`config.mk`:
```
export PLATFORM = asap7
export DESIGN_NAME = u_dly_coarse_prog
export DESIGN_NICKNAME = d
export VERILOG_FILES = /design/src/rtl/u_dly_coarse_prog.sv
export SDC_FILE = /design/constraint.sdc
export NUM_CORES = 1
export LEC_CHECK = 0
export CELL_PAD_IN_SITES_DETAIL_PLACEMENT = 1
export CELL_PAD_IN_SITES_GLOBAL_PLACEMENT = 2
export CORE_MARGIN = 1
export CORE_UTILIZATION = 44
export CORNER = BC
export DETAILED_ROUTE_END_ITERATION = 6
export DONT_BUFFER_PORTS = 1
export PLACE_DENSITY = 0.9
export SLEW_MARGIN = 25
export SYNTH_ARGS = -nofsm -noshare
export SYNTH_HDL_FRONTEND = slang
export SYNTH_SLANG_ARGS = --single-unit
```
`constraint.sdc`:
```
# times in ps, capacitances in fF
create_clock -name i_clk -period 300 [get_ports i_clk]
set_clock_uncertainty 5 [all_clocks]
set_input_delay 60 -clock i_clk [delete_from_list [all_inputs] [get_ports i_clk]]
set_output_delay 60 -clock i_clk [all_outputs]
set_load 3 [all_outputs]
```
`src/rtl/u_dly_coarse_prog.sv`:
```
// u_dly_coarse_prog: NUM_CH independent programmable coarse delay channels.
// Each channel delays its input by (o_sel_cur + 1) clock cycles. A new target
// select vector is accepted by a valid/ready handshake. The applied select
// then walks toward it one tap per STEP_CYC cycles, so the delay changes
// monotonically and in bounded steps.
//
// Ports:
//   i_clk       clock
//   i_rstn      asynchronous active-low reset
//   i_in        channel data in, channel c at [c*DW +: DW]
//   i_sel       target delay index, channel c at [c*SEL_W +: SEL_W]
//   i_sel_vld   i_sel is valid
//   o_sel_rdy   a new target is accepted (idle)
//   o_busy      stepping toward target (= ~o_sel_rdy)
//   o_sel_cur   currently applied delay index per channel
//   o_out       delayed data out (registered)
module u_dly_coarse_prog #(
  parameter int unsigned NUM_CH   = 4,
  parameter int unsigned DW       = 1,
  parameter int unsigned SEL_W    = 3,
  parameter int unsigned STEP_CYC = 4
) (
  input  logic                    i_clk,
  input  logic                    i_rstn,
  input  logic [NUM_CH*DW-1:0]    i_in,
  input  logic [NUM_CH*SEL_W-1:0] i_sel,
  input  logic                    i_sel_vld,
  output logic                    o_sel_rdy,
  output logic                    o_busy,
  output logic [NUM_CH*SEL_W-1:0] o_sel_cur,
  output logic [NUM_CH*DW-1:0]    o_out
);

  localparam int unsigned Taps = 2 ** SEL_W;
  localparam int unsigned CntW = (STEP_CYC > 1) ? $clog2(STEP_CYC) : 1;
  localparam logic [CntW-1:0] CntMax = CntW'(STEP_CYC - 1);

  typedef enum logic [0:0] {StIdle, StStep} state_e;

  state_e            state_q, state_d;
  logic [CntW-1:0]   cnt_q, cnt_d;
  logic              rdy_q, rdy_d;
  logic [SEL_W-1:0]  cur_q [NUM_CH];
  logic [SEL_W-1:0]  cur_d [NUM_CH];
  logic [SEL_W-1:0]  tgt_q [NUM_CH];
  logic [SEL_W-1:0]  tgt_d [NUM_CH];
  logic [DW-1:0]     dly_q [NUM_CH][Taps-1];
  logic [DW-1:0]     out_q [NUM_CH];
  logic [DW-1:0]     out_d [NUM_CH];
  logic              all_match;

  // Next-state for the select walker.
  always_comb begin
    all_match = 1'b1;
    for (int c = 0; c < NUM_CH; c++) begin
      if (cur_q[c] != tgt_q[c]) all_match = 1'b0;
    end

    state_d = state_q;
    cnt_d   = cnt_q;
    cur_d   = cur_q;
    tgt_d   = tgt_q;

    unique case (state_q)
      StIdle: begin
        if (i_sel_vld) begin
          for (int c = 0; c < NUM_CH; c++) tgt_d[c] = i_sel[c*SEL_W +: SEL_W];
          cnt_d   = '0;
          state_d = StStep;
        end
      end
      StStep: begin
        if (all_match) begin
          state_d = StIdle;
        end else if (cnt_q == CntMax) begin
          cnt_d = '0;
          // Each mismatched channel moves one tap toward its own target.
          for (int c = 0; c < NUM_CH; c++) begin
            if (cur_q[c] < tgt_q[c]) begin
              cur_d[c] = cur_q[c] + SEL_W'(1);
            end else if (cur_q[c] > tgt_q[c]) begin
              cur_d[c] = cur_q[c] - SEL_W'(1);
            end
          end
        end else begin
          cnt_d = cnt_q + CntW'(1);
        end
      end
      default: state_d = StIdle;
    endcase

    rdy_d = (state_d == StIdle);
  end

  always_ff @(posedge i_clk or negedge i_rstn) begin
    if (!i_rstn) begin
      state_q <= StIdle;
      cnt_q   <= '0;
      rdy_q   <= 1'b1;
      for (int c = 0; c < NUM_CH; c++) begin
        cur_q[c] <= '0;
        tgt_q[c] <= '0;
      end
    end else begin
      state_q <= state_d;
      cnt_q   <= cnt_d;
      rdy_q   <= rdy_d;
      cur_q   <= cur_d;
      tgt_q   <= tgt_d;
    end
  end

  // Output mux uses the select being written this edge, so o_out and
  // o_sel_cur always describe the same latency.
  always_comb begin
    for (int c = 0; c < NUM_CH; c++) begin
      out_d[c] = i_in[c*DW +: DW];
      for (int s = 1; s < Taps; s++) begin
        if (cur_d[c] == SEL_W'(s)) out_d[c] = dly_q[c][s-1];
      end
    end
  end

  always_ff @(posedge i_clk or negedge i_rstn) begin
    if (!i_rstn) begin
      for (int c = 0; c < NUM_CH; c++) begin
        out_q[c] <= '0;
        for (int s = 0; s < Taps - 1; s++) dly_q[c][s] <= '0;
      end
    end else begin
      for (int c = 0; c < NUM_CH; c++) begin
        out_q[c]    <= out_d[c];
        dly_q[c][0] <= i_in[c*DW +: DW];
        for (int s = 1; s < Taps - 1; s++) dly_q[c][s] <= dly_q[c][s-1];
      end
    end
  end

  assign o_sel_rdy = rdy_q;
  assign o_busy    = ~rdy_q;

  for (genvar g = 0; g < NUM_CH; g++) begin : g_pack
    assign o_sel_cur[g*SEL_W +: SEL_W] = cur_q[g];
    assign o_out[g*DW +: DW]           = out_q[g];
  end

endmodule

```
==> results.py, run 1 <==
metrics = {
    "place": {
        "dp_cells": 436,
        "place_hpwl_um": 602,
        "place.gp.congestion": 0.566,
        "port_buffers": 0,
        "pre_cts_ws_ps": 52.9,
        "placed_cell_area_um2": 51.3,
    },
    "global_route": {
        "track_usage_pct": 6.87,
        "gr-usage-m3_pct": 13.0,
        "grt_remaining_overflow": 0,
        "grtUsagem4_pct": 3.29,
        "grt_start_max_net_pins": 61,
        "grt_busiest_layer": "M2",
        "m2_usage_pct": 15.1,
        "grt_pass1_vias": 2790,
        "grt_first_pass_wirelength_um": 1330,
    },
    "yosys": {
        "synth.distinct_cells": 47,
        "synth-warning-count": 1,
        "syn_inst": 314,
        "netlist_area_um2": 47.7,
        "ys_seq_elements": 60,
        "synthArstFlopShare_pct": 100,
        "syn_avg_cell_area_um2": 0.152,
        "yosysSeqAreaShare_pct": 47.7,
        "ys.flop_type": "DFFASRHQNx1",
    },
    "floorplanning": {
        "core_um2": 106,
        "die-area_um2": 154,
        "placementRows": 38,
        "ioPinCount": 37,
        "fp.dieW_um": 12.4,
        "die_h_um": 12.4,
        "initial_core_util_pct": 44.8,
    },
    "setup_path": {
        "r2r.worst_path.cells": 7,
        "path_buf_inv": 1,
        "reg2reg_from": "state_q",
        "startpoint": "state_q",
        "path_cells": "OR3x2 -> BUFx3 -> OR3x2 -> AND3x1 -> OR4x1 -> AO32x1 -> NAND3x1",
        "setup.worst_path.end_class": "flop",
        "crit_path_max_fanout": 10,
        "critPathKind": "flop to flop",
        "rrSetupSlack_ps": 48,
        "max_stage_delay_ps": 58,
        "cp_top_family": "simple AND/OR/NAND/NOR gates",
        "worstPathArrival_ps": 278,
        "cp-endpoint": "o_out[3]",
        "crit_path_frequent_cell": "OR3x2",
        "crit_cells": 7,
        "worstPathRequired_ps": 326,
        "reg2reg_to": "o_out[3]",
        "crit_slowest_cell": "DFFASRHQNx1",
        "start_kind": "flop",
    },
    "sta": {
        "maxSlewHeadroom_pct": 38.0,
        "period_needed_ps": 252,
        "fin_crit_sh_pct": 84.2,
        "tightest_slew_ps": 198,
        "layout_setup_ws_ps": 47.5,
        "slew_violations": 0,
        "hold_viol": 0,
        "rsz0062_at_grt": "false",
        "max_freq_mhz": 3960,
        "setup_viol": 0,
        "holdWs_ps": 5.74,
        "finalSetupTns_ps": 0,
    },
    "drt": {
        "postRouteAntennaNets": 0,
        "avgViaCountPerCell": 6.50,
        "firstDrtPassIters": 2,
        "drc": 0,
        "drt_wl_total_um": 813,
        "wire_per_inst_um": 1.79,
        "drt_iter0_markers": 109,
        "vias": 2956,
    },
    "cts": {
        "cts_buffer_depth": 2,
        "clock_latency_ps": 45,
        "cts_resized": 0,
        "htreeDepth": 3,
        "tritoncts": "built",
        "cts_buffers": 9,
        "path_clk_slew_ps": 22,
        "cts_num_sinks": 60,
        "clockRootBuffer": "BUFx2",
    },
    "layout": {
        "fill_cells": 713,
        "finalInstanceArea_um2": 53.3,
        "final_core_util_pct": 50.1,
        "post_layout_nonfiller_instances": 455,
        "n_antenna_cell": 0,
        "syn_to_final_growth_pct": 11.7,
        "layout-drive-gt1-share_pct": 23.2,
        "fin_nets": 395,
    },
    "job": {
        "drv_cap": 0,
    },
    "status": {
        "outcome": "finished clean",
    },
    "power_and_ir_drop": {
        "p_leak_nw": 24.0,
        "p_total_mw": 1.66,
        "power_density_mw_per_mm2": 31100,
        "ir_worst_vdd_v": 0.00757,
    },
    "hold_path": {
        "hold_class": "primary input to flop",
    },
}
[repair_timing]
| item | 4_1_cts | 5_1_grt |
|---|---|---|
| hold buffers | 5 | 0 |
| hold endpoints to repair | 64 | 0 |
| setup buffers | 0 | 0 |
[synthesized netlist by cell type (2+ instances only)]
cell type    instances  area [um2]
XNOR2x2             11        1.76
NAND2x1             12        1.05
AO21x1              21        1.84
NOR2x1              17        1.49
OA31x2               3       0.656
BUFx6f               2       0.292
BUFx2                8       0.583
INVx1               49        2.14
AND3x1              11       0.962
AO32x1               2       0.233
AND2x2              12        1.05
BUFx3                4       0.350
INVx3                2       0.146
XOR2x2               2       0.321
INVx2                5       0.292
DFFASRHQNx1         60        22.7
NAND3x1              3       0.481
AO31x2               3       0.700
OA21x2              11        1.12
OR3x2                2       0.204
OR2x2                3       0.262
OA211x2              4       0.467
AOI22x1              3       0.437
AND4x1               9       0.919
AOI211x1             6        1.05
AOI21x1              6       0.700
OAI21x1              6       0.700
OR3x1               11       0.962
OR4x1                6       0.612
AO221x1              3       0.437
[worst min-delay path by stage]
| stage | slack, ps | end | start | cells past startpoint |
|---|---|---|---|---|
| detailed placement | 28 | dly_q[21] | dly_q[22] | 1 |
| floorplan | 27 | dly_q[12] | dly_q[13] | 1 |
| CTS | 4 | dly_q[20] | i_in[1] | 1 |
| global placement | 28 | dly_q[21] | dly_q[22] | 1 |
| global route | 1 | dly_q[20] | i_in[1] | 1 |
| finish | 6 | dly_q[20] | i_in[1] | 1 |
[placed cells by master, fill, tap and decap left out, types with 9 or more instances in the layout]
cell / Yosys / routed
XNOR2x2: 11 / 11
AO21x1: 21 / 21
NOR2x1: 17 / 17
AND4x1: 9 / 9
BUFx2: 8 / 15
NAND2x1: 12 / 12
AND2x2: 12 / 12
OR3x1: 11 / 11
DFFASRHQNx1: 60 / 60
INVx1: 49 / 49
TIEHIx1: 1 / 60
OA21x2: 11 / 11
AND3x1: 11 / 11
[routing by layer]
layer | wire length [um] | vias to the layer above
M7 | 0 | -
M6 | 0 | 0
M5 | 30 | 0
M4 | 70 | 25
M3 | 386 | 118
M2 | 325 | 1700
M1 | - | 1113
[worst register-to-register path, stage delays in order, from the launching register on]
cell         delay, ps
DFFASRHQNx1         58
OR3x2               38
BUFx3               25
OR3x2               36
AND3x1              15
OR4x1               25
AO32x1              24
NAND3x1             14
[state kept, by name, summed over array words and instances (netlist names)]
signal     flops
cnt_q          2
state_q        1
dly_q         28
tgt_q         12
o_sel_cur     12
o_out          4
o_sel_rdy      1
[report_power, final]
part           total [mW]  internal [mW]  switching (mW)
combinational       0.890          0.428           0.462
clock               0.230          0.126           0.104
sequential          0.535          0.395           0.140
total                1.66          0.949           0.707
[layout make-up]
type	count	area, um2	area share [%]
Tap cell	76	2.22	4.16
Multi-Input combinational cell	181	20.9	39.2
Inverter	57	2.67	5.01
Clock buffer	14	1.60	3.01
Timing Repair Buffer	7	0.539	1.01
Sequential cell	60	22.7	42.7
Tie cell	60	2.62	4.92
[logic make-up (layout without fill, tap and decap cells)]
| family | Yosys count | count (layout) | synth area share [%] |
|---|---|---|---|
| AO/OA/AOI/OAI | 74 | 74 | 19.7 |
| other | 1 | 60 | 0.0917 |
| adder cells (fa/ha/maj) | 1 | 1 | 0.275 |
| flip-flops | 60 | 60 | 47.7 |
| buffers and inverters | 72 | 78 | 8.41 |
| AND/OR/NAND/NOR | 92 | 92 | 19.1 |
| XOR/XNOR | 14 | 14 | 4.74 |
Power figures use the tool's default switching activity.
==> run 2: changes to the inputs <==
- ABC_AREA: unset -> 1
- CORE_UTILIZATION: 44 -> 43
- PLACE_DENSITY: 0.9 -> 0.89
- clock period: 300 -> 250 ps (I/O delays scaled with it)
==> results.py, run 2 <==
metrics = {
    "setup_path": {
        "reg2reg_from": "cnt_q[0]",
        "startpoint": "cnt_q[0]",
        "path_cells": "INVx1 -> AND3x1 -> BUFx3 -> OAI21x1 -> NOR3x1 -> NOR3x1 -> NOR2x1 -> NOR2x1 -> OAI21x1 -> NAND2x2",
        "worstPathArrival_ps": 276,
        "crit_slowest_cell": "DFFASRHQNx1",
        "crit_path_max_fanout": 6,
        "critPathKind": "flop to flop",
        "r2r.worst_path.cells": 10,
        "start_kind": "flop",
        "max_stage_delay_ps": 48,
        "setup.worst_path.end_class": "flop",
        "path_buf_inv": 2,
        "crit_cells": 10,
        "worstPathRequired_ps": 286,
        "cp_top_family": "simple AND/OR/NAND/NOR gates",
    },
    "global_route": {
        "grtUsagem4_pct": 2.46,
        "m2_usage_pct": 15.7,
        "grt_busiest_layer": "M2",
        "track_usage_pct": 7.06,
        "gr-usage-m3_pct": 13.8,
        "grt_first_pass_wirelength_um": 1510,
        "grt_pass1_vias": 3170,
        "grt_remaining_overflow": 0,
        "grt_start_max_net_pins": 61,
    },
    "sta": {
        "setup_viol": 0,
        "fin_crit_sh_pct": 95.8,
        "maxSlewHeadroom_pct": 39.3,
        "slew_violations": 0,
        "max_freq_mhz": 4180,
        "tightest_slew_ps": 194,
        "hold_viol": 0,
        "period_needed_ps": 239,
        "finalSetupTns_ps": 0,
        "rsz0062_at_grt": "false",
    },
    "yosys": {
        "ys.flop_type": "DFFASRHQNx1",
        "synth.most_common_cell": "DFFASRHQNx1",
        "synth.distinct_cells": 33,
        "synth_area_leaders": "DFFASRHQNx1 44%, NAND2x1 7.6%, NOR2x1 7.6%, OAI21x1 5.2%, AO21x1 4.7%",
        "syn_inst": 367,
        "synth-warning-count": 1,
        "synth_common_cells": "60 x DFFASRHQNx1, 56 x INVx1, 45 x NAND2x1, 45 x NOR2x1, 28 x AO21x1",
        "yosysTopAreaCell": "DFFASRHQNx1",
        "synth_top_area_share_pct": 43.7,
        "synthArstFlopShare_pct": 100,
        "ys_seq_elements": 60,
        "yosysSeqAreaShare_pct": 43.7,
        "netlist_area_um2": 52.0,
        "syn_avg_cell_area_um2": 0.142,
    },
    "layout": {
        "largest_reg_flops": 28,
        "post_layout_nonfiller_instances": 545,
        "layout-drive-gt1-share_pct": 21.7,
        "finalInstanceArea_um2": 60.1,
        "top_register": "dly_q",
        "final_cell_mix": "60 x DFFASRHQNx1, 60 x TIEHIx1, 56 x INVx1, 45 x NAND2x1, 45 x NOR2x1",
        "syn_to_final_growth_pct": 15.5,
        "n_antenna_cell": 0,
        "fin_nets": 479,
    },
    "floorplanning": {
        "die-area_um2": 169,
        "ioPinCount": 37,
        "initial_core_util_pct": 43.9,
        "die_h_um": 13.0,
        "core_um2": 118,
        "fp.dieW_um": 13.0,
        "placementRows": 40,
    },
    "drt": {
        "avgViaCountPerCell": 5.79,
        "drt_wl_total_um": 893,
        "drt_iter0_markers": 61,
        "wire_per_inst_um": 1.64,
        "postRouteAntennaNets": 0,
        "vias": 3156,
        "firstDrtPassIters": 4,
        "drc": 0,
    },
    "place": {
        "place.gp.congestion": 0.540,
        "port_buffers": 0,
        "dp_cells": 508,
        "placed_cell_area_um2": 56.8,
        "place_hpwl_um": 687,
    },
    "power_and_ir_drop": {
        "power_density_mw_per_mm2": 41600,
        "ir_worst_vdd_v": 0.0122,
        "p_leak_nw": 28.5,
        "p_total_mw": 2.50,
    },
    "status": {
        "outcome": "finished clean",
    },
    "cts": {
        "tritoncts": "built",
        "cts_buffer_depth": 2,
        "path_clk_slew_ps": 17,
        "htreeDepth": 3,
        "cts_resized": 0,
        "cts_num_sinks": 60,
        "clock_latency_ps": 46,
        "cts_buffers": 9,
        "clockRootBuffer": "BUFx4",
    },
    "hold_path": {
        "hold_class": "primary input to flop",
        "min-delay-start": "i_in[0]",
        "timing.hold.worst_path_depth": 2,
    },
    "job": {
        "drv_cap": 0,
    },
}
run 2: cell types whose count changed after synthesis, moves of 9 or more:
cell,change
OAI21x1,+17
NOR2x1,+28
AND4x1,-9
OR3x1,-11
AOI21x1,+15
NAND2x1,+33
XOR2x2,+9
run 2: area by class of cell:
type	instances	area, um2
Multi-Input combinational cell	226	24.6
Timing Repair Buffer	34	2.67
Sequential cell	60	22.7
Fill cell	835	58.3
Tap cell	80	2.33
Clock inverter	3	0.233
Inverter	69	3.38
Tie cell	60	2.62
Clock buffer	13	1.47
run 2: layer usage:
metal	vias up	routed length [um]
M1	1242	-
M2	1781	358
M3	102	446
M4	31	59
M5	0	28
M6	0	0
M7	-	0
run 2: logic make-up (layout without fill, tap and decap cells):
family,Yosys count,count (layout),share of synthesized area [%]
simple gates,122,122,23.4
buf+inv,80,119,8.86
xor+xnor,23,23,7.23
fa+ha+maj,2,2,0.504
compound gates,79,79,16.2
other cells,1,60,0.0841
flops,60,60,43.7
run 2: report_power, final:
| group | internal [mW] | switching, mW | total (mW) | leakage (nW) |
|---|---|---|---|---|
| Combinational | 0.654 | 0.932 | 1.59 | 20.2 |
| Sequential | 0.487 | 0.143 | 0.630 | 7.08 |
| Clock | 0.147 | 0.134 | 0.281 | 1.32 |
run 2: path summary, 6_finish.rpt:
kind                        endpoint  slack, ps
setup / recovery            o_out[2]         11
hold / removal             dly_q[27]          8
setup reg to reg            o_out[2]         11
hold reg to reg             dly_q[0]         29
max in group asynchronous  o_sel_rdy        136
min in group asynchronous  dly_q[16]         39
run 2: what timing repair did:
action | 4_1_cts | 5_1_grt
hold endpoints to repair | 76 | 0
setup buffers | 0 | 0
hold buffers | 21 | 0
run 2: stage by stage:
step | hold slack, ps | setup WS (ps) | utilization, %
6_report | 8.15 | 10.5 | 50.8
5_1_grt | 5.53 | 1.25 | 50.8
4_1_cts | 7.63 | 9.61 | 50.8
3_5_place_dp | 28.5 | 12.8 | 48.0
3_3_place_gp | 28.4 | 13.8 | 48.0
2_1_floorplan | 19.2 | 31.0 | -
==> run 3: changes to the inputs <==
- ABC_AREA: 1 -> 0
- CORE_UTILIZATION: 43 -> 44
- PLACE_DENSITY: 0.89 -> 0.9
==> results.py, run 3 (synthesis results as in run 1) <==
metrics = {
    "floorplanning": {
        "placementRows": 38,
        "core_um2": 106,
        "die-area_um2": 154,
        "die_h_um": 12.4,
        "ioPinCount": 37,
        "initial_core_util_pct": 44.8,
        "fp.dieW_um": 12.4,
    },
    "setup_path": {
        "crit_path_frequent_cell": "OA211x2",
        "critPathKind": "flop to flop",
        "crit_path_max_fanout": 6,
        "rrSetupSlack_ps": 11,
        "crit_slowest_cell": "DFFASRHQNx1",
        "setup.worst_path.end_class": "flop",
        "max_stage_delay_ps": 57,
        "worstPathRequired_ps": 277,
        "path_cells": "XNOR2x2 -> OA211x2 -> OR2x2 -> OR3x1 -> AO221x1 -> OA211x2 -> NOR2x2",
        "start_kind": "flop",
        "worstPathArrival_ps": 267,
    },
    "drt": {
        "vias": 3088,
        "avgViaCountPerCell": 6.26,
        "drc": 0,
        "wire_per_inst_um": 1.75,
        "drt_iter0_markers": 57,
        "firstDrtPassIters": 3,
        "postRouteAntennaNets": 0,
        "drt_wl_total_um": 861,
    },
    "layout": {
        "top_register": "dly_q",
        "n_antenna_cell": 0,
        "final_cell_mix": "60 x DFFASRHQNx1, 60 x TIEHIx1, 49 x INVx1, 32 x BUFx2, 24 x BUFx3",
        "largest_reg_flops": 28,
        "syn_to_final_growth_pct": 18.0,
        "finalInstanceArea_um2": 56.3,
        "layout-drive-gt1-share_pct": 30.2,
        "fill_cells": 732,
        "fin_nets": 432,
    },
    "sta": {
        "maxSlewHeadroom_pct": 28.4,
        "max_freq_mhz": 4180,
        "rsz0062_at_grt": "false",
        "hold_viol": 0,
        "period_needed_ps": 239,
        "setup_viol": 0,
        "tightest_slew_ps": 229,
        "fin_crit_sh_pct": 95.7,
        "finalSetupTns_ps": 0,
        "holdWs_ps": 7.00,
        "slew_violations": 0,
        "layout_setup_ws_ps": 10.7,
    },
    "cts": {
        "clock_latency_ps": 45,
        "cts_resized": 0,
        "path_clk_slew_ps": 22,
        "cts_setup_buffers": 0,
        "htreeDepth": 3,
        "cts_num_sinks": 60,
        "cts_buffers": 9,
        "cts_buffer_depth": 2,
        "clockRootBuffer": "BUFx2",
        "tritoncts": "built",
    },
    "global_route": {
        "grt_remaining_overflow": 0,
        "grt_start_max_net_pins": 61,
        "track_usage_pct": 7.39,
        "grt_first_pass_wirelength_um": 1430,
        "grt_pass1_vias": 2997,
    },
    "power_and_ir_drop": {
        "ir_worst_vdd_v": 0.00876,
        "p_clk_share_pct": 13.0,
        "power_density_mw_per_mm2": 37000,
        "sw_frac_of_total_pct": 41.9,
        "p_leak_nw": 26.3,
        "internal-power_mw": 1.21,
        "combPwrFrac_pct": 58.1,
        "p_switching_uw": 871,
        "p_total_mw": 2.08,
        "seqPwrFrac_pct": 29.0,
    },
    "place": {
        "port_buffers": 0,
        "placed_cell_area_um2": 53.2,
        "place_hpwl_um": 647,
        "pre_cts_ws_ps": 14.3,
        "place.gp.congestion": 0.519,
    },
    "job": {
        "drv_cap": 0,
    },
    "hold_path": {
        "hold_class": "primary input to flop",
    },
    "status": {
        "outcome": "finished clean",
    },
}
==> run 3: cell types whose count changed in the layout (fill, tap and decap cells not counted), sizes merged, moves of 12 or more <==
cell | before | now
AOI21 | 21 | 6
BUF | 47 | 59
INV | 72 | 57
NAND2 | 48 | 12
NOR2 | 47 | 18
OAI21 | 23 | 6
OR3 | 0 | 13
XOR2 | 14 | 2
==> run 3: through the flow <==
step,util [%],cells
4_1_cts,52.9,493
2_1_floorplan,-,373
6_report,52.9,493
5_1_grt,52.9,493
3_5_place_dp,50.1,458
3_3_place_gp,50.1,458
==> run 3: worst max-delay path, delay by kind of cell (launching register included) <==
| family | cells | cell delay [ps] |
|---|---|---|
| and+or+nand+nor | 3 | 51 |
| xor gates and xnor gates | 1 | 31 |
| DFF | 1 | 57 |
| AOI/OAI and AO/OA | 3 | 82 |
==> run 3: power by group through the flow <==
| stage | clock, mW | combinational (mW) | sequential, mW |
|---|---|---|---|
| floorplan | 0 | 1.09 | 0.573 |
| global placement | 0 | 1.19 | 0.609 |
| detailed placement | 0 | 1.20 | 0.612 |
| CTS | 0.272 | 1.22 | 0.603 |
| global route | 0.286 | 1.26 | 0.611 |
| finish | 0.270 | 1.21 | 0.602 |
==> run 3: worst paths after layout <==
path	startpoint	endpoint	cells past startpoint
hold / removal	i_sel[9]	tgt_q[0]	3
min in group asynchronous	i_rstn	dly_q[1]	1
setup reg to reg	o_sel_cur[4]	o_out[1]	7
hold reg to reg	dly_q[13]	dly_q[12]	1
setup / recovery	o_sel_cur[4]	o_out[1]	7
max in group asynchronous	i_rstn	o_sel_rdy	1
==> run 3: timing repair <==
| action | CTS | global route |
|---|---|---|
| hold buffers | 20 | 0 |
| endpoints found under the setup margin | 0 | 0 |
| hold endpoints to repair | 75 | 0 |
==> run 3: cell type report <==
| type | count | area [um2] | area share (%) |
|---|---|---|---|
| Timing Repair Buffer | 44 | 3.56 | 6.32 |
| Sequential cell | 60 | 22.7 | 40.4 |
| Clock buffer | 15 | 1.57 | 2.80 |
| Tie cell | 60 | 2.62 | 4.66 |
| Tap cell | 76 | 2.22 | 3.94 |
| Inverter | 57 | 2.67 | 4.74 |
| Multi-Input combinational cell | 181 | 20.9 | 37.1 |
==> run 3: per-layer routing <==
metal / vias to the layer above / global-route usage, % / part of all wire [%] / routed length, um
M7: - / 0 / 0 / 0
M6: 0 / 0 / 0 / 0
M5: 0 / 2.59 / 3.1 / 27
M4: 27 / 3.00 / 7.3 / 63
M3: 108 / 15.0 / 51 / 435
M2: 1765 / 15.7 / 39 / 334
M1: 1188 / - / - / -
